This run uses the IHP SG13G2 PDK with a modified .lib file. The gates' delay, capacitance and power values were changed, so the results differ from those of the original IHP SG13G2. The other PDK files (.lef, .gds, wire RC) are unchanged.

File: src/rtl/drbg_ctrl_if.sv
// rtl/drbg_ctrl_if.sv - host request handshake between the requester and the DRBG controller.
interface drbg_ctrl_if;
   logic        req_valid_i;
   logic [15:0] req_blocks_i;
   logic        force_reseed_i;
   logic        req_ready_o;
   logic        req_done_o;

   modport master (
      output req_valid_i,
      output req_blocks_i,
      output force_reseed_i,
      input  req_ready_o,
      input  req_done_o
   );

   modport slave (
      input  req_valid_i,
      input  req_blocks_i,
      input  force_reseed_i,
      output req_ready_o,
      output req_done_o
   );
endinterface

File: src/rtl/drbg_ctrl.sv
// rtl/drbg_ctrl.sv - DRBG sequencer: instantiate, periodic/forced reseed, generate, timeout watchdog.
// Command pulses are combinational from state and busy_i so they fire on the cycle busy_i drops.
module drbg_ctrl #(
   parameter int RESEED_INTERVAL = 511,
   parameter int TIMEOUT_CYCLES  = 4096
) (
   input  logic        clk,
   input  logic        rst_n,
   drbg_ctrl_if.slave  host,
   output logic        instantiate_o,
   output logic        reseed_o,
   output logic        generate_o,
   output logic [15:0] num_blocks_o,
   input  logic        busy_i,
   input  logic        done_i,
   output logic        instantiated_o,
   output logic [15:0] gen_count_o,
   output logic        err_o
);

   localparam int TW = $clog2(TIMEOUT_CYCLES + 1);
   typedef logic [TW-1:0] tmo_t;
   localparam logic [15:0] RESEED_LIM = 16'(RESEED_INTERVAL);
   localparam tmo_t        TMO_LAST   = TW'(TIMEOUT_CYCLES - 1);
   localparam tmo_t        TMO_START  = TW'(1);

   typedef enum logic [3:0] {
      INIT,
      ISSUE_INST,
      WAIT_INST,
      IDLE,
      ISSUE_RESEED,
      WAIT_RESEED,
      ISSUE_GEN,
      WAIT_GEN,
      ERROR
   } state_t;

   state_t      state_q, state_d;
   tmo_t        tmo_q, tmo_d;
   logic [15:0] gen_cnt_q, gen_cnt_d;
   logic [15:0] blocks_q, blocks_d;
   logic        inst_q, inst_d;
   logic        err_q, err_d;
   logic        zdone_q, zdone_d;
   logic        ready_c;
   logic        gen_done_c;

   always_ff @(posedge clk or negedge rst_n) begin
      if (!rst_n) begin
         state_q   <= INIT;
         tmo_q     <= '0;
         gen_cnt_q <= '0;
         blocks_q  <= '0;
         inst_q    <= 1'b0;
         err_q     <= 1'b0;
         zdone_q   <= 1'b0;
      end else begin
         state_q   <= state_d;
         tmo_q     <= tmo_d;
         gen_cnt_q <= gen_cnt_d;
         blocks_q  <= blocks_d;
         inst_q    <= inst_d;
         err_q     <= err_d;
         zdone_q   <= zdone_d;
      end
   end

   always_comb begin
      state_d       = state_q;
      tmo_d         = tmo_q;
      gen_cnt_d     = gen_cnt_q;
      blocks_d      = blocks_q;
      inst_d        = inst_q;
      err_d         = err_q;
      zdone_d       = 1'b0;
      ready_c       = 1'b0;
      gen_done_c    = 1'b0;
      instantiate_o = 1'b0;
      reseed_o      = 1'b0;
      generate_o    = 1'b0;

      case (state_q)
         INIT: state_d = ISSUE_INST;

         ISSUE_INST: begin
            if (!busy_i) begin
               instantiate_o = 1'b1;
               tmo_d         = TMO_START;
               state_d       = WAIT_INST;
            end
         end

         ISSUE_RESEED: begin
            if (!busy_i) begin
               reseed_o = 1'b1;
               tmo_d    = TMO_START;
               state_d  = WAIT_RESEED;
            end
         end

         ISSUE_GEN: begin
            if (!busy_i) begin
               generate_o = 1'b1;
               tmo_d      = TMO_START;
               state_d    = WAIT_GEN;
            end
         end

         IDLE: begin
            ready_c = inst_q && !err_q && !host.force_reseed_i && (gen_cnt_q < RESEED_LIM);
            // Reseeding outranks a request arriving in the same cycle.
            if (host.force_reseed_i || (gen_cnt_q >= RESEED_LIM)) begin
               state_d = ISSUE_RESEED;
            end else if (host.req_valid_i && ready_c) begin
               blocks_d = host.req_blocks_i;
               if (host.req_blocks_i == 16'd0) begin
                  zdone_d = 1'b1;
               end else begin
                  state_d = ISSUE_GEN;
               end
            end
         end

         WAIT_INST, WAIT_RESEED, WAIT_GEN: begin
            // done_i wins over a timeout expiring in the same cycle.
            if (done_i) begin
               state_d = IDLE;
               if (state_q == WAIT_GEN) begin
                  gen_done_c = 1'b1;
                  if (gen_cnt_q != 16'hFFFF) begin
                     gen_cnt_d = gen_cnt_q + 16'd1;
                  end
               end else begin
                  gen_cnt_d = '0;
                  inst_d    = 1'b1;
               end
            end else if (tmo_q == TMO_LAST) begin
               state_d = ERROR;
               err_d   = 1'b1;
            end else begin
               tmo_d = tmo_q + 1'b1;
            end
         end

         ERROR: err_d = 1'b1;

         default: state_d = INIT;
      endcase
   end

   assign host.req_ready_o = ready_c;
   assign host.req_done_o  = gen_done_c | zdone_q;
   assign num_blocks_o     = blocks_q;
   assign instantiated_o   = inst_q;
   assign gen_count_o      = gen_cnt_q;
   assign err_o            = err_q;

endmodule

File: src/flat_wrapper.sv
// flat-port wrapper written by rule: the top's interface ports become plain ports
module drbg_ctrl_flat 
#(
   parameter int RESEED_INTERVAL = 511,
   parameter int TIMEOUT_CYCLES  = 4096
)
  (clk, rst_n, instantiate_o, reseed_o, generate_o, num_blocks_o, busy_i, done_i, instantiated_o, gen_count_o, err_o, host_req_valid_i, host_req_blocks_i, host_force_reseed_i, host_req_ready_o, host_req_done_o);
  drbg_ctrl_if host_i ();
  input  logic clk;
  input  logic rst_n;
  output logic instantiate_o;
  output logic reseed_o;
  output logic generate_o;
  output logic [15:0] num_blocks_o;
  input  logic busy_i;
  input  logic done_i;
  output logic instantiated_o;
  output logic [15:0] gen_count_o;
  output logic err_o;
  input wire logic [$bits(host_i.req_valid_i)-1:0] host_req_valid_i;
  input wire logic [$bits(host_i.req_blocks_i)-1:0] host_req_blocks_i;
  input wire logic [$bits(host_i.force_reseed_i)-1:0] host_force_reseed_i;
  output wire logic [$bits(host_i.req_ready_o)-1:0] host_req_ready_o;
  output wire logic [$bits(host_i.req_done_o)-1:0] host_req_done_o;
  assign host_i.req_valid_i = host_req_valid_i;
  assign host_i.req_blocks_i = host_req_blocks_i;
  assign host_i.force_reseed_i = host_force_reseed_i;
  assign host_req_ready_o = host_i.req_ready_o;
  assign host_req_done_o = host_i.req_done_o;
  drbg_ctrl #(.RESEED_INTERVAL(RESEED_INTERVAL), .TIMEOUT_CYCLES(TIMEOUT_CYCLES)) u_core (.clk(clk), .rst_n(rst_n), .host(host_i), .instantiate_o(instantiate_o), .reseed_o(reseed_o), .generate_o(generate_o), .num_blocks_o(num_blocks_o), .busy_i(busy_i), .done_i(done_i), .instantiated_o(instantiated_o), .gen_count_o(gen_count_o), .err_o(err_o));
endmodule
File: config.mk
export PLATFORM = ihp-sg13g2
export DESIGN_NAME = drbg_ctrl_flat
export DESIGN_NICKNAME = d
export VERILOG_FILES = /design/src/rtl/drbg_ctrl_if.sv /design/src/rtl/drbg_ctrl.sv /design/src/flat_wrapper.sv
export SDC_FILE = /design/constraint.sdc
export NUM_CORES = 1
export LEC_CHECK = 0
export BUFFER_PORTS_ARGS = -buffer_cell sg13g2_buf_2
export CAP_MARGIN = 15
export CORE_AREA = 25 25 142 157
export DETAILED_ROUTE_END_ITERATION = 8
export DIE_AREA = 0 0 167 182
export HOLD_SLACK_MARGIN = 0.02
export LIB_FILES = /design/modified/sg13g2_stdcell_typ_1p20V_25C.lib
export PLACE_DENSITY_LB_ADDON = 0.05
export SYNTH_ARGS = -nofsm -noshare
export SYNTH_HDL_FRONTEND = slang
export SYNTH_SLANG_ARGS = --single-unit
File: constraint.sdc
create_clock -name clk -period 2.94 [get_ports clk]
set_input_delay 0.147 -clock clk [delete_from_list [all_inputs] [get_ports clk]]
set_output_delay 0.147 -clock clk [all_outputs]
set_load 0.03 [all_outputs]
File: ihp-sg13g2_excerpts/config.mk
# Some lines of ihp-sg13g2/config.mk
# A value set with ?= is a default, which the design's own settings replace.
export DONT_USE_CELLS += \
sg13g2_lgcp_1 \
sg13g2_sighold \
sg13g2_slgcp_1 \
sg13g2_dfrbp_2
export CORE_MARGIN ?= 17.5
export PLACE_DENSITY ?= 0.65
export MIN_ROUTING_LAYER    ?= Metal2
export MAX_ROUTING_LAYER    ?= Metal5
File: ihp-sg13g2_excerpts/tech.lef
# Some lines of ihp-sg13g2/lef/sg13g2_tech.lef
LAYER Metal2
  TYPE ROUTING ;
  DIRECTION VERTICAL ;
  PITCH 0.48 ;
  WIDTH 0.20 ;
END Metal2
LAYER Metal3
  TYPE ROUTING ;
  DIRECTION HORIZONTAL ;
  PITCH 0.42 ;
  WIDTH 0.20 ;
END Metal3
LAYER Metal4
  TYPE ROUTING ;
  DIRECTION VERTICAL ;
  PITCH 0.48 ;
  WIDTH 0.20 ;
END Metal4
LAYER Metal5
  TYPE ROUTING ;
  DIRECTION HORIZONTAL ;
  PITCH 0.42 ;
  WIDTH 0.20 ;
END Metal5
# Some lines of ihp-sg13g2/lef/sg13g2_stdcell.lef
SITE CoreSite
  CLASS CORE ;
  SIZE 0.48 BY 3.78 ;
END CoreSite
File: ihp-sg13g2_excerpts/setRC.tcl
# Some lines of ihp-sg13g2/setRC.tcl
# kohm/um and pF/um, for estimates until the routed wires are extracted.
set_layer_rc -layer Metal2 -resistance 2.53519E-03 -capacitance 1.69121E-04
set_layer_rc -layer Metal3 -resistance 1.54329E-03 -capacitance 1.82832E-04
set_layer_rc -layer Metal4 -resistance 6.31424E-04 -capacitance 1.66454E-04
set_layer_rc -layer Metal5 -resistance 6.84051E-04 -capacitance 8.57431E-05
set_wire_rc -signal -resistance 2.07259E-03 -capacitance 1.73072E-04
set_wire_rc -clock -resistance 2.48603E-03 -capacitance 1.44812E-04
File: ihp-sg13g2_excerpts/modified/cells.lib
/* Modified .lib (not the original IHP SG13G2 values) */
/* Excerpt of the modified library that the flow read. It holds, for a selection of cell families,
   the type with the most total area after synthesis of the first run. It also covers part of the
   worst setup path after layout of the first run. Delay tables are given for some arcs of that
   path, cut to the rows and columns near its slews and loads. Of an arc's conditions, only those
   that set its delay on the path are kept. Further tables are examples, with their first few index
   points only. Everything else is left out. */
/* /design/modified/sg13g2_stdcell_typ_1p20V_25C.lib (modified) */
library (sg13g2_stdcell_typ_1p20V_25C) {
  delay_model : table_lookup;
  capacitive_load_unit (1,pf);
  leakage_power_unit : "1pW";
  time_unit : "1ns";
  voltage_unit : "1V";
  nom_voltage : 1.2;
  power_lut_template (POWER_7x7ds1) {
    variable_1 : input_transition_time;
    variable_2 : total_output_net_capacitance;
  }
  lu_table_template (TIMING_DELAY_7x7ds1) {
    variable_1 : input_net_transition;
    variable_2 : total_output_net_capacitance;
  }
  power_lut_template (passive_POWER_7x1ds1) {
    variable_1 : input_transition_time;
  }
  cell (sg13g2_a21oi_1) {
    area : 9.072;
    cell_leakage_power : 195.756;
    pin (Y) {
      direction : "output";
      function : "!((A1*A2)+B1)";
      timing () {
        related_pin : "A1";
        timing_sense : negative_unate;
        timing_type : combinational;
        cell_rise (TIMING_DELAY_7x7ds1) {
          index_1 ("0.0186, 0.0966, 0.174");
          index_2 ("0.001, 0.0234");
          values ( \
            "0.0501939, 0.191212", \
            "0.0777331, 0.225943", \
            "0.0928082, 0.255144" \
          );
        }
      }
    }
    pin (A1) {
      direction : "input";
      capacitance : 0.0036167;
    }
    pin (A2) {
      direction : "input";
      capacitance : 0.00365939;
    }
    pin (B1) {
      direction : "input";
      capacitance : 0.00345395;
    }
  }
  cell (sg13g2_and3_1) {
    area : 12.7008;
    cell_leakage_power : 186.261;
    pin (X) {
      direction : "output";
      function : "(A*B*C)";
      timing () {
        related_pin : "A";
        timing_sense : positive_unate;
        timing_type : combinational;
        cell_rise (TIMING_DELAY_7x7ds1) {
          index_1 ("0.0186, 0.0966, 0.174");
          index_2 ("0.001, 0.0234");
          values ( \
            "0.106981, 0.196955", \
            "0.144823, 0.235403", \
            "0.17237, 0.264777" \
          );
        }
      }
    }
    pin (A) {
      direction : "input";
      capacitance : 0.00316965;
    }
    pin (B) {
      direction : "input";
      capacitance : 0.00314301;
    }
    pin (C) {
      direction : "input";
      capacitance : 0.0031531;
    }
  }
  cell (sg13g2_buf_1) {
    area : 7.2576;
    pin (X) {
      direction : "output";
      function : "A";
      timing () {
        related_pin : "A";
        timing_sense : positive_unate;
        timing_type : combinational;
        cell_rise (TIMING_DELAY_7x7ds1) {
          index_1 ("0.0186, 0.0966, 0.174, 0.3294");
          index_2 ("0.039, 0.0648, 0.108");
          values ( \
            "0.236748, 0.34392, 0.522944", \
            "0.287384, 0.394388, 0.573686", \
            "0.319371, 0.426556, 0.605613", \
            "0.366817, 0.473518, 0.652365" \
          );
        }
      }
    }
    pin (A) {
      direction : "input";
      capacitance : 0.00215022;
    }
  }
  cell (sg13g2_buf_8) {
    area : 23.5872;
    cell_leakage_power : 602.64;
    pin (X) {
      direction : "output";
      function : "A";
    }
    pin (A) {
      direction : "input";
      capacitance : 0.00813749;
    }
  }
  cell (sg13g2_dfrbpq_1) {
    area : 48.9888;
    cell_leakage_power : 918.929;
    pin (Q) {
      direction : "output";
      function : "IQ";
      timing () {
        related_pin : "CLK";
        timing_sense : non_unate;
        timing_type : rising_edge;
        cell_rise (TIMING_DELAY_7x7ds1) {
          index_1 ("0.0186, 0.0966");
          index_2 ("0.0234, 0.039");
          values ( \
            "0.274729, 0.328441", \
            "0.32203, 0.375886" \
          );
        }
      }
    }
    pin (CLK) {
      direction : "input";
      capacitance : 0.00276968;
      internal_power () {
        rise_power (passive_POWER_7x1ds1) {
          index_1 ("0.0186, 0.0966");
          values ( \
            "0.0143608, 0.0138587" \
          );
        }
      }
    }
    pin (D) {
      direction : "input";
      capacitance : 0.00141962;
    }
    pin (RESET_B) {
      direction : "input";
      capacitance : 0.00508666;
    }
    ff (IQ,IQN) {
      clear : "RESET_B'";
      clocked_on : "CLK";
      next_state : "D";
    }
  }
  cell (sg13g2_inv_1) {
    area : 5.4432;
    cell_leakage_power : 122.856;
    pin (Y) {
      direction : "output";
      function : "!(A)";
      timing () {
        related_pin : "A";
        timing_sense : negative_unate;
        timing_type : combinational;
        cell_rise (TIMING_DELAY_7x7ds1) {
          index_1 ("0.0186, 0.0966");
          index_2 ("0.001, 0.0234");
          values ( \
            "0.0230325, 0.0950845", \
            "0.0446134, 0.142664" \
          );
        }
      }
    }
    pin (A) {
      direction : "input";
      capacitance : 0.00243733;
    }
  }
  cell (sg13g2_mux2_1) {
    area : 18.144;
    cell_leakage_power : 275.9;
    pin (X) {
      direction : "output";
      function : "(!S*A0)+(S*A1)";
      timing () {
        related_pin : "A0";
        timing_sense : positive_unate;
        timing_type : combinational;
        cell_rise (TIMING_DELAY_7x7ds1) {
          index_1 ("0.0186, 0.0966, 0.174");
          index_2 ("0.001, 0.0234, 0.039");
          values ( \
            "0.0878716, 0.166418, 0.21579", \
            "0.127371, 0.206288, 0.255768", \
            "0.154251, 0.234161, 0.283799" \
          );
        }
      }
      internal_power () {
        related_pin : "S";
        rise_power (POWER_7x7ds1) {
          index_1 ("0.0186, 0.0966, 0.174");
          index_2 ("0.001, 0.0234, 0.039");
          values ( \
            "0.00980291, 0.010214, 0.0102437", \
            "0.00970426, 0.0100945, 0.0101575", \
            "0.00967057, 0.00998431, 0.0100508" \
          );
        }
      }
    }
    pin (A0) {
      direction : "input";
      capacitance : 0.00344788;
    }
    pin (A1) {
      direction : "input";
      capacitance : 0.00357692;
    }
    pin (S) {
      direction : "input";
      capacitance : 0.00626238;
    }
  }
  cell (sg13g2_nand2b_2) {
    area : 14.5152;
    pin (Y) {
      direction : "output";
      function : "!(!A_N*B)";
      timing () {
        related_pin : "B";
        timing_sense : negative_unate;
        timing_type : combinational;
        cell_rise (TIMING_DELAY_7x7ds1) {
          index_1 ("0.3294, 0.6408, 1.263");
          index_2 ("0.001, 0.0468, 0.078");
          values ( \
            "0.0682193, 0.251693, 0.325659", \
            "0.0815138, 0.340189, 0.439873", \
            "0.0922649, 0.45284, 0.596454" \
          );
        }
      }
    }
    pin (A_N) {
      direction : "input";
      capacitance : 0.00193572;
    }
    pin (B) {
      direction : "input";
      capacitance : 0.00494178;
    }
  }
  cell (sg13g2_nand3_1) {
    area : 9.072;
    cell_leakage_power : 89.8003;
    pin (Y) {
      direction : "output";
      function : "!(A*B*C)";
    }
    pin (A) {
      direction : "input";
      capacitance : 0.0025342;
    }
    pin (B) {
      direction : "input";
      capacitance : 0.00264835;
    }
    pin (C) {
      direction : "input";
      capacitance : 0.00262167;
    }
  }
  cell (sg13g2_nand4_1) {
    area : 10.8864;
    pin (Y) {
      direction : "output";
      function : "!(A*B*C*D)";
      timing () {
        related_pin : "D";
        timing_sense : negative_unate;
        timing_type : combinational;
        cell_fall (TIMING_DELAY_7x7ds1) {
          index_1 ("0.3294, 0.6408");
          index_2 ("0.0234, 0.039");
          values ( \
            "0.414198, 0.562263", \
            "0.494181, 0.652393" \
          );
        }
      }
    }
    pin (A) {
      direction : "input";
      capacitance : 0.00252651;
    }
    pin (B) {
      direction : "input";
      capacitance : 0.0026491;
    }
    pin (C) {
      direction : "input";
      capacitance : 0.00266558;
    }
    pin (D) {
      direction : "input";
      capacitance : 0.00263942;
    }
  }
  cell (sg13g2_nor2_1) {
    area : 7.2576;
    cell_leakage_power : 150.921;
    pin (Y) {
      direction : "output";
      function : "!(A+B)";
    }
    pin (A) {
      direction : "input";
      capacitance : 0.00364882;
    }
    pin (B) {
      direction : "input";
      capacitance : 0.00350287;
    }
  }
  cell (sg13g2_nor4_2) {
    area : 21.7728;
    pin (Y) {
      direction : "output";
      function : "!(A+B+C+D)";
      timing () {
        related_pin : "C";
        timing_sense : negative_unate;
        timing_type : combinational;
        cell_rise (TIMING_DELAY_7x7ds1) {
          index_1 ("0.0966, 0.174");
          index_2 ("0.001, 0.0468");
          values ( \
            "0.162383, 0.553607", \
            "0.184823, 0.587853" \
          );
        }
      }
    }
    pin (A) {
      direction : "input";
      capacitance : 0.00691066;
    }
    pin (B) {
      direction : "input";
      capacitance : 0.00686059;
    }
    pin (C) {
      direction : "input";
      capacitance : 0.00680647;
    }
    pin (D) {
      direction : "input";
      capacitance : 0.00664076;
    }
  }
  cell (sg13g2_o21ai_1) {
    area : 9.072;
    cell_leakage_power : 216.554;
    pin (Y) {
      direction : "output";
      function : "!((A1+A2)*B1)";
      timing () {
        related_pin : "B1";
        timing_sense : negative_unate;
        timing_type : combinational;
        when : "(!A1 * A2)";
        cell_rise (TIMING_DELAY_7x7ds1) {
          index_1 ("0.0966, 0.174");
          index_2 ("0.001, 0.0234, 0.039");
          values ( \
            "0.0729883, 0.214994, 0.292994", \
            "0.091268, 0.267837, 0.352226" \
          );
        }
      }
      internal_power () {
        related_pin : "B1";
        rise_power (POWER_7x7ds1) {
          index_1 ("0.0186, 0.0966, 0.174");
          index_2 ("0.001, 0.0234");
          values ( \
            "0.00205411, 0.00267701", \
            "0.00186809, 0.00239073", \
            "0.00204793, 0.00221528" \
          );
        }
      }
    }
    pin (A1) {
      direction : "input";
      capacitance : 0.00323669;
    }
    pin (A2) {
      direction : "input";
      capacitance : 0.00320698;
    }
    pin (B1) {
      direction : "input";
      capacitance : 0.00308124;
    }
  }
  cell (sg13g2_or2_1) {
    area : 9.072;
    cell_leakage_power : 174.64;
    pin (X) {
      direction : "output";
      function : "(A+B)";
      timing () {
        related_pin : "A";
        timing_sense : positive_unate;
        timing_type : combinational;
        cell_rise (TIMING_DELAY_7x7ds1) {
          index_1 ("0.0186, 0.0966, 0.174");
          index_2 ("0.001, 0.0234, 0.039");
          values ( \
            "0.079477, 0.172501, 0.233741", \
            "0.131878, 0.225639, 0.286955", \
            "0.165671, 0.260658, 0.321916" \
          );
        }
      }
    }
    pin (A) {
      direction : "input";
      capacitance : 0.00259219;
    }
    pin (B) {
      direction : "input";
      capacitance : 0.00241198;
    }
  }
}
# results with the modified .lib
# Word-level counts from Yosys, hierarchy flattened
# Index checks and enable logic that the tools add are counted.
word_totals:
  in_bits: 22
  out_inout_bits: 39
  reg_bits: 52
classes:
  bitwise_logic: 4
  eq_ne: 21
  n_lt_le_gt_ge: 2
  n_reduce_logical: 19
  n_mux: 30
  addsub: 2
ops:
  columns: ["cell", "n"]
  rows:
  - ["$mux 13", 3]
  - ["$mux 16", 2]
  - ["$mux 4", 8]
  - ["$pmux 4 s7", 1]
  - ["$pmux 13 s2", 1]
  - ["$add 16x1->16 const B", 1]
  - ["$eq 4x3->1 const B", 4]
  - ["$ge 16x9->1 const B", 1]
  - ["$logic_not 16->1", 1]
  - ["$lt 16x9->1 const B", 1]
  - ["$ne 16x16->1 const B", 1]
  - ["$mux 1", 14]
  - ["$ne 2x2->1 const B", 7]
  - ["$add 13x1->13 const B", 1]
  - ["$eq 13x12->1 const B", 1]
  - ["$reduce_and 3->1", 4]
  - ["$eq 4x2->1 const B", 2]
  - ["$reduce_and 7->1", 1]
  - ["$ne 3x2->1 const B", 2]
  - ["$reduce_or 3->1", 2]
  - ["$eq 4x1->1 const B", 1]
  - ["$eq 4x4->1 const B", 1]
  - ["$logic_and 1x1->1", 4]
  - ["$logic_not 4->1", 1]
  - ["other kinds (9)", 13]

# Logic depth before layout (Yosys ltp)
# Gate-level depths: netlist of the first run.
depth:
  word_depth: 8
  ltp_mapped: 9

# Worst setup path before layout of the first run
# OpenSTA, ideal clock, no wires.
synth_path:
  kind: "flip-flop to flip-flop"
  startpoint: "register u_core.gen_cnt_q[0], in the netlist u_core.gen_count_o[0]"
  endpoint: "register u_core.gen_cnt_q[11], in the netlist u_core.gen_count_o[11]"
  required_ns: 2.763
  setup_slack_ns: 1.037
  stages_incl_launch_ff: 9
  period_less_slack_ns: 1.903
  arrival_ns: 1.726
  cell_sequence: "dfrbpq_1 -> nand3_1 -> nor4_2 -> nand2b_2 -> o21ai_1 -> buf_2 -> buf_8 -> o21ai_1 -> o21ai_1"
synth_via:
  elab_chain_len: 3
  elab_cells_between_ends: 6
  classes_between: "1 x add/sub; 2 x eq/ne; 2 x mux; 1 x reduce/logical"
synth_rtl:
  columns: ["item", "line", "rtl"]
  rows:
  - ["start, declared", "drbg_ctrl.sv:41", "logic [15:0] gen_cnt_q, gen_cnt_d;"]
  - ["start signal, assigned", "drbg_ctrl.sv:61", "gen_cnt_q <= gen_cnt_d;"]
  - ["$add 16x1->16 / $ne 16x16->1 (equally long branches)", "drbg_ctrl.sv:132, drbg_ctrl.sv:131", null]
  - ["$mux 16 / $ne 2x2->1 (equally long branches)", null, null]
  - ["$mux 16 / $reduce_and 3->1 (equally long branches)", null, null]
# Several ways; a longest one is shown, not always the timed one. The select of a mux whose other input is x is not followed.
# A chain may end at the register's enable or synchronous reset.

# Worst setup path after layout of the first run
layout_path:
  startpoint: "register u_core.tmo_q[1]"
  endpoint: "register u_core.tmo_q[7]"
layout_via:
  elab_chain_len: 4
  elab_cells_between_ends: 7
  classes_between: "1 x add/sub; 2 x eq/ne; 3 x mux; 1 x reduce/logical"
layout_rtl:
  columns: ["item", "line", "rtl"]
  rows:
  - ["start, declared", "drbg_ctrl.sv:40", "tmo_t tmo_q, tmo_d;"]
  - ["start signal, assigned", "drbg_ctrl.sv:60", "tmo_q <= tmo_d;"]
  - ["$add 13x1->13", "drbg_ctrl.sv:142", "tmo_d = tmo_q + 1'b1;"]
  - ["$mux 13", "drbg_ctrl.sv:138", "end else if (tmo_q == TMO_LAST) begin"]
  - ["$mux 13", "drbg_ctrl.sv:127", "if (done_i) begin"]
  - ["$pmux 13 s2", "drbg_ctrl.sv:83", "case (state_q)"]
# Several ways; a longest one is shown, not always the timed one. The select of a mux whose other input is x is not followed.

# Use of the excerpt's cells after synthesis of the first run
synth_cell_usage:
  columns: ["lib_cell", "n", "area_um2"]
  rows:
  - ["dfrbpq_1", 52, 2547.4]
  - ["o21ai_1", 56, 508.0]
  - ["mux2_1", 17, 308.4]
  - ["nand3_1", 22, 199.6]
  - ["nor2_1", 21, 152.4]
  - ["a21oi_1", 16, 145.2]
  - ["buf_8", 6, 141.5]
  - ["nand4_1", 9, 98.0]
  - ["nor4_2", 3, 65.3]
  - ["and3_1", 5, 63.5]
  - ["inv_1", 11, 59.9]
  - ["or2_1", 4, 36.3]
  - ["nand2b_2", 2, 29.0]
  - ["buf_1", 2, 14.5]
  - ["types not in the excerpt (18)", 80, 807.3]
  - ["total", 306, 5176.4]

# Slew, load and delay along the final worst setup path of the first run
# Loads are pin plus wire capacitance. Wire resistance can move a delay away from a plain table lookup.
layout_launch:
  kind: "flip-flop to flip-flop"
  launch_clk_at_ns: 0.3728
layout_path_arcs:
  columns: ["lib_cell", "arc", "edge_in_out", "input_wire_delay_ns", "input_slew_ns", "fanout", "output_load_pF", "cell_delay_ns"]
  rows:
  - ["dfrbpq_1", "CLK to Q", "rise to rise", 0.0000, 0.0863, 7, 0.0296, 0.3370]
  - ["nand3_1", "A to Y", "rise to fall", 0.0003, 0.1560, 2, 0.0122, 0.1903]
  - ["nor4_2", "C to Y", "fall to rise", 0.0001, 0.1606, 6, 0.0260, 0.3994]
  - ["nand4_1", "D to Y", "rise to fall", 0.0004, 0.3887, 8, 0.0358, 0.5478]
  - ["nand2b_2", "B to Y", "fall to rise", 0.0000, 0.4973, 5, 0.0230, 0.1826]
  - ["buf_1", "A to X", "rise to rise", 0.0004, 0.1605, 8, 0.0428, 0.3288]
  - ["o21ai_1", "A1 to Y", "rise to fall", 0.0009, 0.2676, 1, 0.0037, 0.1738]
  - ["o21ai_1", "B1 to Y", "fall to rise", 0.0000, 0.1028, 1, 0.0043, 0.0960]
layout_capture:
  arrival_ns: 2.6307
  required_ns: 3.1208
  setup_slack_ns: 0.4901

# results with the modified .lib
==> impl.org, run 1 <==
** Outcome
- Run status :: finished clean

** STA
- The routed design could run at a clock period as short as 2450 ps.
- Summed over all failing endpoints, the final setup total negative slack is 0 ps.
- Number of max-slew violations in the final report :: 0
- Setup repair after global routing missed its margin :: false
- Final worst path period share :: 83.3%
- Static timing analysis puts the maximum clock frequency at 0.408 GHz.
- Setup violations remaining at the end of the flow were counted as 0.
- Pins over their fanout limit :: 0
- The count of final hold-check violations is 0.
- Across the routed clock network, the largest skew measured is 15.9 ps.
- Worst slew margin relative to its limit :: 80.2%
- For the pin with the worst max-slew slack, the measured transition is 497 ps.

** Critical path
- CP delay by family, top :: simple AND/OR/NAND/NOR gates
- In this run the worst path has a maximum fanout of 8.
- For the worst flop-to-flop path, the logic depth is 7.
- Register-to-register setup slack :: 490 ps
- In this run the critical register-to-register path is launched from u_core.tmo_q[1].
- The most numerous cell type found on the critical path is sg13g2_o21ai_1.
- Together, buffers and inverters on the worst path number 1.
- Data on the critical path is required at its endpoint by 3120 ps.
- Terminus of the critical flop-to-flop path :: u_core.tmo_q[7]
- The critical path goes through nand3_1 > nor4_2 > nand4_1 > nand2b_2 > buf_1 > o21ai_1 > o21ai_1.
- The worst setup path is captured at a register.
- For this run, the slowest stage of the critical path takes 550 ps.
- On the critical path, the stage with the largest delay is an instance of sg13g2_nand4_1.
- STA classifies the critical path startpoint as a register.
- Critical path start-end classification :: reg2reg
- Data arrival time of the critical path :: 2630 ps

** Placed design
- During placement, the flow inserted port buffers numbering 60.
- Total instance count after detailed placement :: 378
- The congestion estimate from routability-driven global placement came to 0.496.
- The HPWL after detailed placement is 8.91 mm.

** Worst hold path
- Hold path depth :: 3
- The min-delay analysis places its worst path in the category in2reg.
- Hold path startpoint :: host_req_valid_i
- Worst Hold Endpoint :: u_core.zdone_q

** Floorplan
- Horiz. Die Dim :: 167 um
- For this configuration, the core starts out at a cell density of 34.7%.
- The region available for standard cell placement spans 14900 um2.
- Number of placed I/O pins :: 61
- After floorplanning, the core was divided into 34 placement rows.
- In this run the vertical extent of the chip is 182 um.
- Taps Inserted :: 0
- Die Outline Area :: 30400 um2

** Clock network
- Once the clock tree was built, the resizer swapped 0 gates to a different size.
- TritonCTS clock tree :: built
- Hold buffer count at CTS :: 13
- Clock latency at the later pin of the worst-skew pair :: 370 ps
- Clock Path Buffers :: 2
- The H-tree was split into 3 levels.
- Total CTS buffers :: 9
- After clock tree synthesis, the clock-pin slew on the worst setup and hold paths is 90 ps.
- The root buffer cell chosen for the clock tree is sg13g2_buf_4.
- The number of setup buffers added after CTS is 0.
- Clock sink total :: 52

** Yosys
- Portion of synthesized cell area occupied by the leading cell type :: 49.2%
- A synthesized cell averages 16.9 um2.
- The largest total area in the synthesized netlist belongs to sg13g2_dfrbpq_1.
- Synthesized netlist net count :: 328
- Counting flops and latches in the post-synthesis netlist gives 52.
- Summing every instance area after synthesis gives 5180 um2.
- Of the synthesized area, sequential elements account for 49.2%.
- For this run, the number of Yosys warnings is 1.
- The netlist uses 32 different library cells.
- Cells after Synth :: 306
- Ranking of synthesized cells by area :: sg13g2_dfrbpq_1 (49%), sg13g2_o21ai_1 (9.8%), sg13g2_mux2_1 (6.0%), sg13g2_nand3_1 (3.9%), sg13g2_nor2_1 (2.9%)

** Cells and area
- Cells with a size suffix above 1 make up 20.1% of the layout.
- Commonest non-fill, non-tap cells in the layout :: sg13g2_buf_2 (65), sg13g2_o21ai_1 (56), sg13g2_dfrbpq_1 (52)
- Area growth from synthesis to layout :: 17.9%
- Most common library cell in the layout ignoring fill and taps :: sg13g2_buf_2
- At the end of the flow, the number of nets in the layout was 427.
- For this run, the number of standard cells in the final layout without fillers is 407.
- Number of diodes added for antenna fixing :: 0

** Detailed routing
- For this block, the routed nets add up to 11.4 mm of wire.
- After detailed routing, the number of remaining DRC violations is 0.
- Starting DRC count in detailed routing :: 162
- After detailed routing, the average wire length per cell comes to 28.0 um.
- Antenna Violating Nets Remaining :: 0
- Vias/cell :: 6.21
- The first detailed-routing pass ran for 7 iterations.
- The final route contains 2528 vias.

** Pwr
- Standby leakage power :: 621 nW
- Power spread over the standard cell area amounts to 380 nW/um2.
- VDD sags by at most 3440 uV.

** Job
- Max-capacitance violation count :: 0

** Global route
- Largest net degree at the start of global routing :: 9
- Summed over all layers, the global routing overflow is 0.
- The first global-routing pass estimated 17.6 mm of wire.
- The initial antenna violation count was 0.
- Via count of the first global-routing pass :: 2568
- In the global route stage, overall resource usage came out at 5.13%.
sequential cells by signal, summed over array words and instances, names as in the netlist:
name	count
u_core.gen_count_o	16
u_core.num_blocks_o	16
u_core.tmo_q	13
u_core.state_q	4
u_core.err_o	1
u_core.instantiated_o	1
u_core.zdone_q	1
worst max path at each step:
stage,startpoint,end,slack [ps],depth (start not counted)
final,u_core.tmo_q[1],u_core.tmo_q[7],490,7
after global routing,u_core.state_q[1],u_core.tmo_q[7],150,8
after CTS,u_core.state_q[1],u_core.tmo_q[7],480,8
after detailed placement,u_core.state_q[3],u_core.tmo_q[6],550,8
after global placement,u_core.state_q[3],u_core.tmo_q[6],520,8
after floorplan,u_core.gen_count_o[0],u_core.gen_count_o[11],1040,8
per-stage QoR:
stage                     worst slack (ps)  total power, mW  hold slack (ps)  cell area (um2)  utilization (%)
after CTS                              476             2.33             21.1             6060             40.6
final                                  490             2.32             85.0             6110             40.9
after detailed placement               549             1.96              352             5680             38.0
after global placement                 517             1.97              355             5680             38.0
after floorplan                       1040             1.90              267             5180                -
after global routing                   151             2.43             46.6             6110             40.9
area by class of cell:
cell class | count | area, um2
Timing Repair Buffer | 103 | 1000
Multi-Input combinational cell | 228 | 2330
Sequential cell | 52 | 2550
Fill cell | 929 | 8820
Clock buffer | 13 | 167
Inverter | 11 | 59.9
metal layers:
| layer | part of all wire, % | track usage [%] | routed length [um] | up-vias |
|---|---|---|---|---|
| Metal5 | 0 | 0 | 0 | - |
| Metal2 | 56 | 13.7 | 6340 | 1139 |
| Metal1 | - | - | - | 1342 |
| Metal3 | 41 | 7.48 | 4710 | 47 |
| Metal4 | 3.2 | 0.0292 | 369 | 0 |
synth_stat cells:
library cell     instances
sg13g2_nor4_2            3
sg13g2_a22oi_1           2
sg13g2_a21o_1            5
sg13g2_buf_8             6
sg13g2_nor4_1            7
sg13g2_nand2b_1          9
sg13g2_inv_1            11
sg13g2_nor3_1            7
sg13g2_or2_1             4
sg13g2_a21oi_2           1
sg13g2_nand4_1           9
sg13g2_o21ai_1          56
sg13g2_buf_2             3
sg13g2_or3_1             1
sg13g2_mux2_1           17
sg13g2_a221oi_1          2
sg13g2_nand3_1          22
sg13g2_and2_1            6
sg13g2_dfrbpq_1         52
sg13g2_buf_1             2
sg13g2_nor2b_2           1
sg13g2_nor2_2            1
sg13g2_buf_4             4
sg13g2_nand2b_2          2
sg13g2_and3_1            5
sg13g2_and4_1            2
sg13g2_a21oi_1          16
sg13g2_nand2_1          15
sg13g2_nor2b_1          10
sg13g2_or4_1             1
sg13g2_nor2_1           21
sg13g2_nand3b_1          3
power by group:
| part | internal (mW) | switching, mW |
|---|---|---|
| Clock | 0.211 | 0.156 |
| Combinational | 0.249 | 0.326 |
| Sequential | 1.33 | 0.0421 |
tightest hold or removal path: cells and delay by family:
kind	cells	cell delay, ps
buffers and inverters	1	100
and+or+nand+nor	2	160
cell families after synthesis:
group / Yosys count / share of synthesized area, %
mux: 17 / 5.96
simple gates: 129 / 23.9
compound gates: 82 / 15.1
flops: 52 / 49.2
buf+inv: 26 / 5.82
(Power assumes the default switching activity.)
==> inputs of run 2 (changes only) <==
- clock period: 2.94 -> 2.2 ns (I/O delays scaled with it)
# results with the modified .lib
==> run 2 against run 1 <==
Critical path depth fell by 1. Core utilization up 1.5 points. First-iteration DRC count down 16%. Non-clock buffer count rose by 16. Combinational power rose by 59%. Global-route usage grew 0.051 points. Sequential power grew 33%. Worst setup slack lost 290 ps. Critical endpoint is now host_req_ready_o. Highest routed layer unchanged.
==> impl.org, run 2 (same netlist as run 1, synthesis figures left out) <==
** Cells and area
- Most common library cell in the layout ignoring fill and taps :: sg13g2_buf_2 (unchanged)
- The layout cell share with drive strength beyond 1 is 22.5% (was 20.1%).
- The number of diodes added for antenna fixing came to 0 (unchanged).
- Commonest non-fill, non-tap cells in the layout :: sg13g2_buf_2 (68), sg13g2_o21ai_1 (56), sg13g2_dfrbpq_1 (48) (was sg13g2_buf_2 (65), sg13g2_o21ai_1 (56), sg13g2_dfrbpq_1 (52))
- The number of nets in the final layout is 443 (was 427).
- Final cell count without fillers :: 423 (was 407)
- The growth of design area from synthesis to finish is 22.3% (was 17.9%).

** STA
- Setup repair after global routing missed its margin: false (unchanged).
- Post-route minimum period :: 2000 ps
- The worst-margin pin slew was 386 ps (was 497 ps).
- The sum of negative setup slack came to 0 ps (unchanged).
- The setup clock skew after layout was 13.6 ps (was 15.9 ps).
- The count of final hold-check violations came to 0 (unchanged).
- Pins over their fanout limit :: 0 (unchanged)
- Worst slew margin relative to its limit :: 84.6% (was 80.2%)
- Number of max-slew violations in the final report :: 0 (unchanged)
- Based on the critical path, the design can be clocked at up to 0.500 GHz.
- In the finished design, the share of the clock period the worst path needs comes to 91.0%.
- Final hold slack :: 81.7 ps (was 85.0 ps)
- The setup-violating endpoint count in the final report is 0 (unchanged).

** Global route
- Via count of the first global-routing pass :: 2578 (was 2568)
- The wire length of the first global-routing pass was 17.9 mm (was 17.6 mm).
- The largest net degree at the start of global routing is 9 (unchanged).
- The overall track demand over capacity in global routing came to 5.18% (was 5.13%).
- The initial antenna violation count was 0 (unchanged).
- The overall overflow remaining after global route came to 0 (unchanged).

** Placed design
- Total instance count after detailed placement :: 391 (was 378)
- The number of I/O port buffers was 60 (unchanged).
- Global placer's final weighted congestion :: 0.505 (was 0.496)
- Post-DP HPWL :: 8.98 mm (was 8.91 mm)

** Detailed routing
- The total iterations of the first detailed-routing run came to 4 (was 7).
- The per-cell via count in the routed design came to 6.04 (was 6.21).
- The routed length per placed instance is 27.6 um (was 28.0 um).
- The DRC marker count from the first detailed-route iteration came to 136 (was 162).
- The residual antenna-violating net count after detailed routing is 0 (unchanged).
- Residual DRC :: 0 (unchanged)
- The via count is 2555 (was 2528).
- DRT Wirelength :: 11.7 mm (was 11.4 mm)

** Critical path
- Critical Path RT :: 2090 ps (was 3120 ps)
- Endpoint kind of the worst setup timing path :: primary output (was register)
- The endpoint arrival time on the critical path is 1890 ps (was 2630 ps).
- Timing startpoint of the critical path :: u_core.gen_count_o[3] (was u_core.tmo_q[1])
- Critical Path Source Type :: register (unchanged)
- The largest driver fanout on the critical path was 7 (was 8).
- Source of the worst register-to-register timing path :: u_core.state_q[0] (was u_core.tmo_q[1])
- The kind of critical path is reg2out (was reg2reg).

** Worst hold path
- Class of the tightest hold or removal check :: in2async (was in2reg)

** Pwr
- Overall power of the completed layout :: 3.25 mW (was 2.32 mW)
- The peak supply drop was 8630 uV (was 3440 uV).
- The leakage power was 606 nW (was 621 nW).
- Power Density :: 513 nW/um2 (was 380 nW/um2)

** Floorplan
- The number of placement rows was 34 (unchanged).
- Placeable core region :: 14900 um2 (unchanged)
- The die span in y was 182 um (unchanged).
- The well tap count was 0 (unchanged).
- The initial cell density of the core was 34.7% (unchanged).
- Number of placed I/O pins :: 61 (unchanged)
- The die area came to 30400 um2 (unchanged).
- Horiz. Die Dim :: 167 um (unchanged)

** Clock network
- The register clock-pin slew on the reported worst setup and hold paths was 80 ps (was 90 ps).
- Clock sink total :: 52 (unchanged)
- The clock latency reported for the late side of the worst-skew pair is 380 ps (was 370 ps).
- CTS Root Cell :: sg13g2_buf_4 (unchanged)
- The number of levels in the clock H-tree came to 3 (unchanged).
- Clock Path Buffers :: 2 (unchanged)
- The TritonCTS clock tree is built (unchanged).
- Total CTS buffers :: 9 (unchanged)

** Outcome
- Run status :: finished clean (unchanged)

** Job
- Max-capacitance violation count :: 0 (unchanged)
[run 2: changes by cell type in the layout (fill, tap and decap cells not counted)]
| cell | previous run | this run |
|---|---|---|
| sg13g2_nor4_1 | 7 | 5 |
| sg13g2_dfrbpq_2 | 0 | 4 |
| sg13g2_buf_2 | 65 | 68 |
| sg13g2_dfrbpq_1 | 52 | 48 |
| sg13g2_buf_1 | 26 | 34 |
| sg13g2_nor4_2 | 3 | 5 |
| sg13g2_dlygate4sd3_1 | 16 | 17 |
| sg13g2_buf_8 | 0 | 4 |
[run 2: per-stage QoR]
step | worst slack, ps | instance area [um2] | util [%]
2_1_floorplan | 297 | 5180 | -
3_3_place_gp | 110 | 5840 | 39.1
3_5_place_dp | 93.1 | 5840 | 39.1
4_1_cts | 61.1 | 6290 | 42.1
5_1_grt | 17.4 | 6330 | 42.4
6_report | 198 | 6330 | 42.4
[run 2: path summary, 6_finish.rpt]
check                                     endpoint  slack [ps]  cells past startpoint
setup / recovery                  host_req_ready_o         200                      6
hold / removal             u_core.num_blocks_o[11]          80                      1
setup reg to reg                   u_core.tmo_q[3]         230                      8
hold reg to reg                   u_core.tmo_q[12]         380                      2
max in group asynchronous   u_core.gen_count_o[15]        1330                      3
min in group clk                 u_core.state_q[1]         220                      4
[run 2: critical path: stages, from the launching register on]
cell and delay, ps:
sg13g2_dfrbpq_2 300, sg13g2_nand3_1 210, sg13g2_or4_1 400, sg13g2_buf_1 180
sg13g2_nand2b_1 110, sg13g2_nor2b_1 120, sg13g2_buf_2 210
[run 2: cell type report]
class	count	area (um2)
Fill cell	943	8600
Sequential cell	52	2550
Multi-Input combinational cell	228	2350
Timing Repair Buffer	119	1200
Clock buffer	13	167
Inverter	11	59.9
[run 2: repair_timing]
| item | in CTS | in global routing |
|---|---|---|
| endpoints found under the hold margin | 17 | 0 |
| hold buffers | 17 | 0 |
| endpoints found under the setup margin | 0 | 17 |
| resized for setup | 0 | 7 |
| setup buffers | 0 | 2 |
[run 2: power by group]
part	internal, mW	switching (mW)
clock network	0.282	0.209
registers	1.79	0.0570
logic	0.458	0.455
[run 2: per-layer routing]
| metal | track usage [%] | wire (um) |
|---|---|---|
| Metal2 | 13.8 | 6590 |
| Metal3 | 7.65 | 4860 |
| Metal4 | 0 | 207 |
| Metal5 | 0 | 0 |
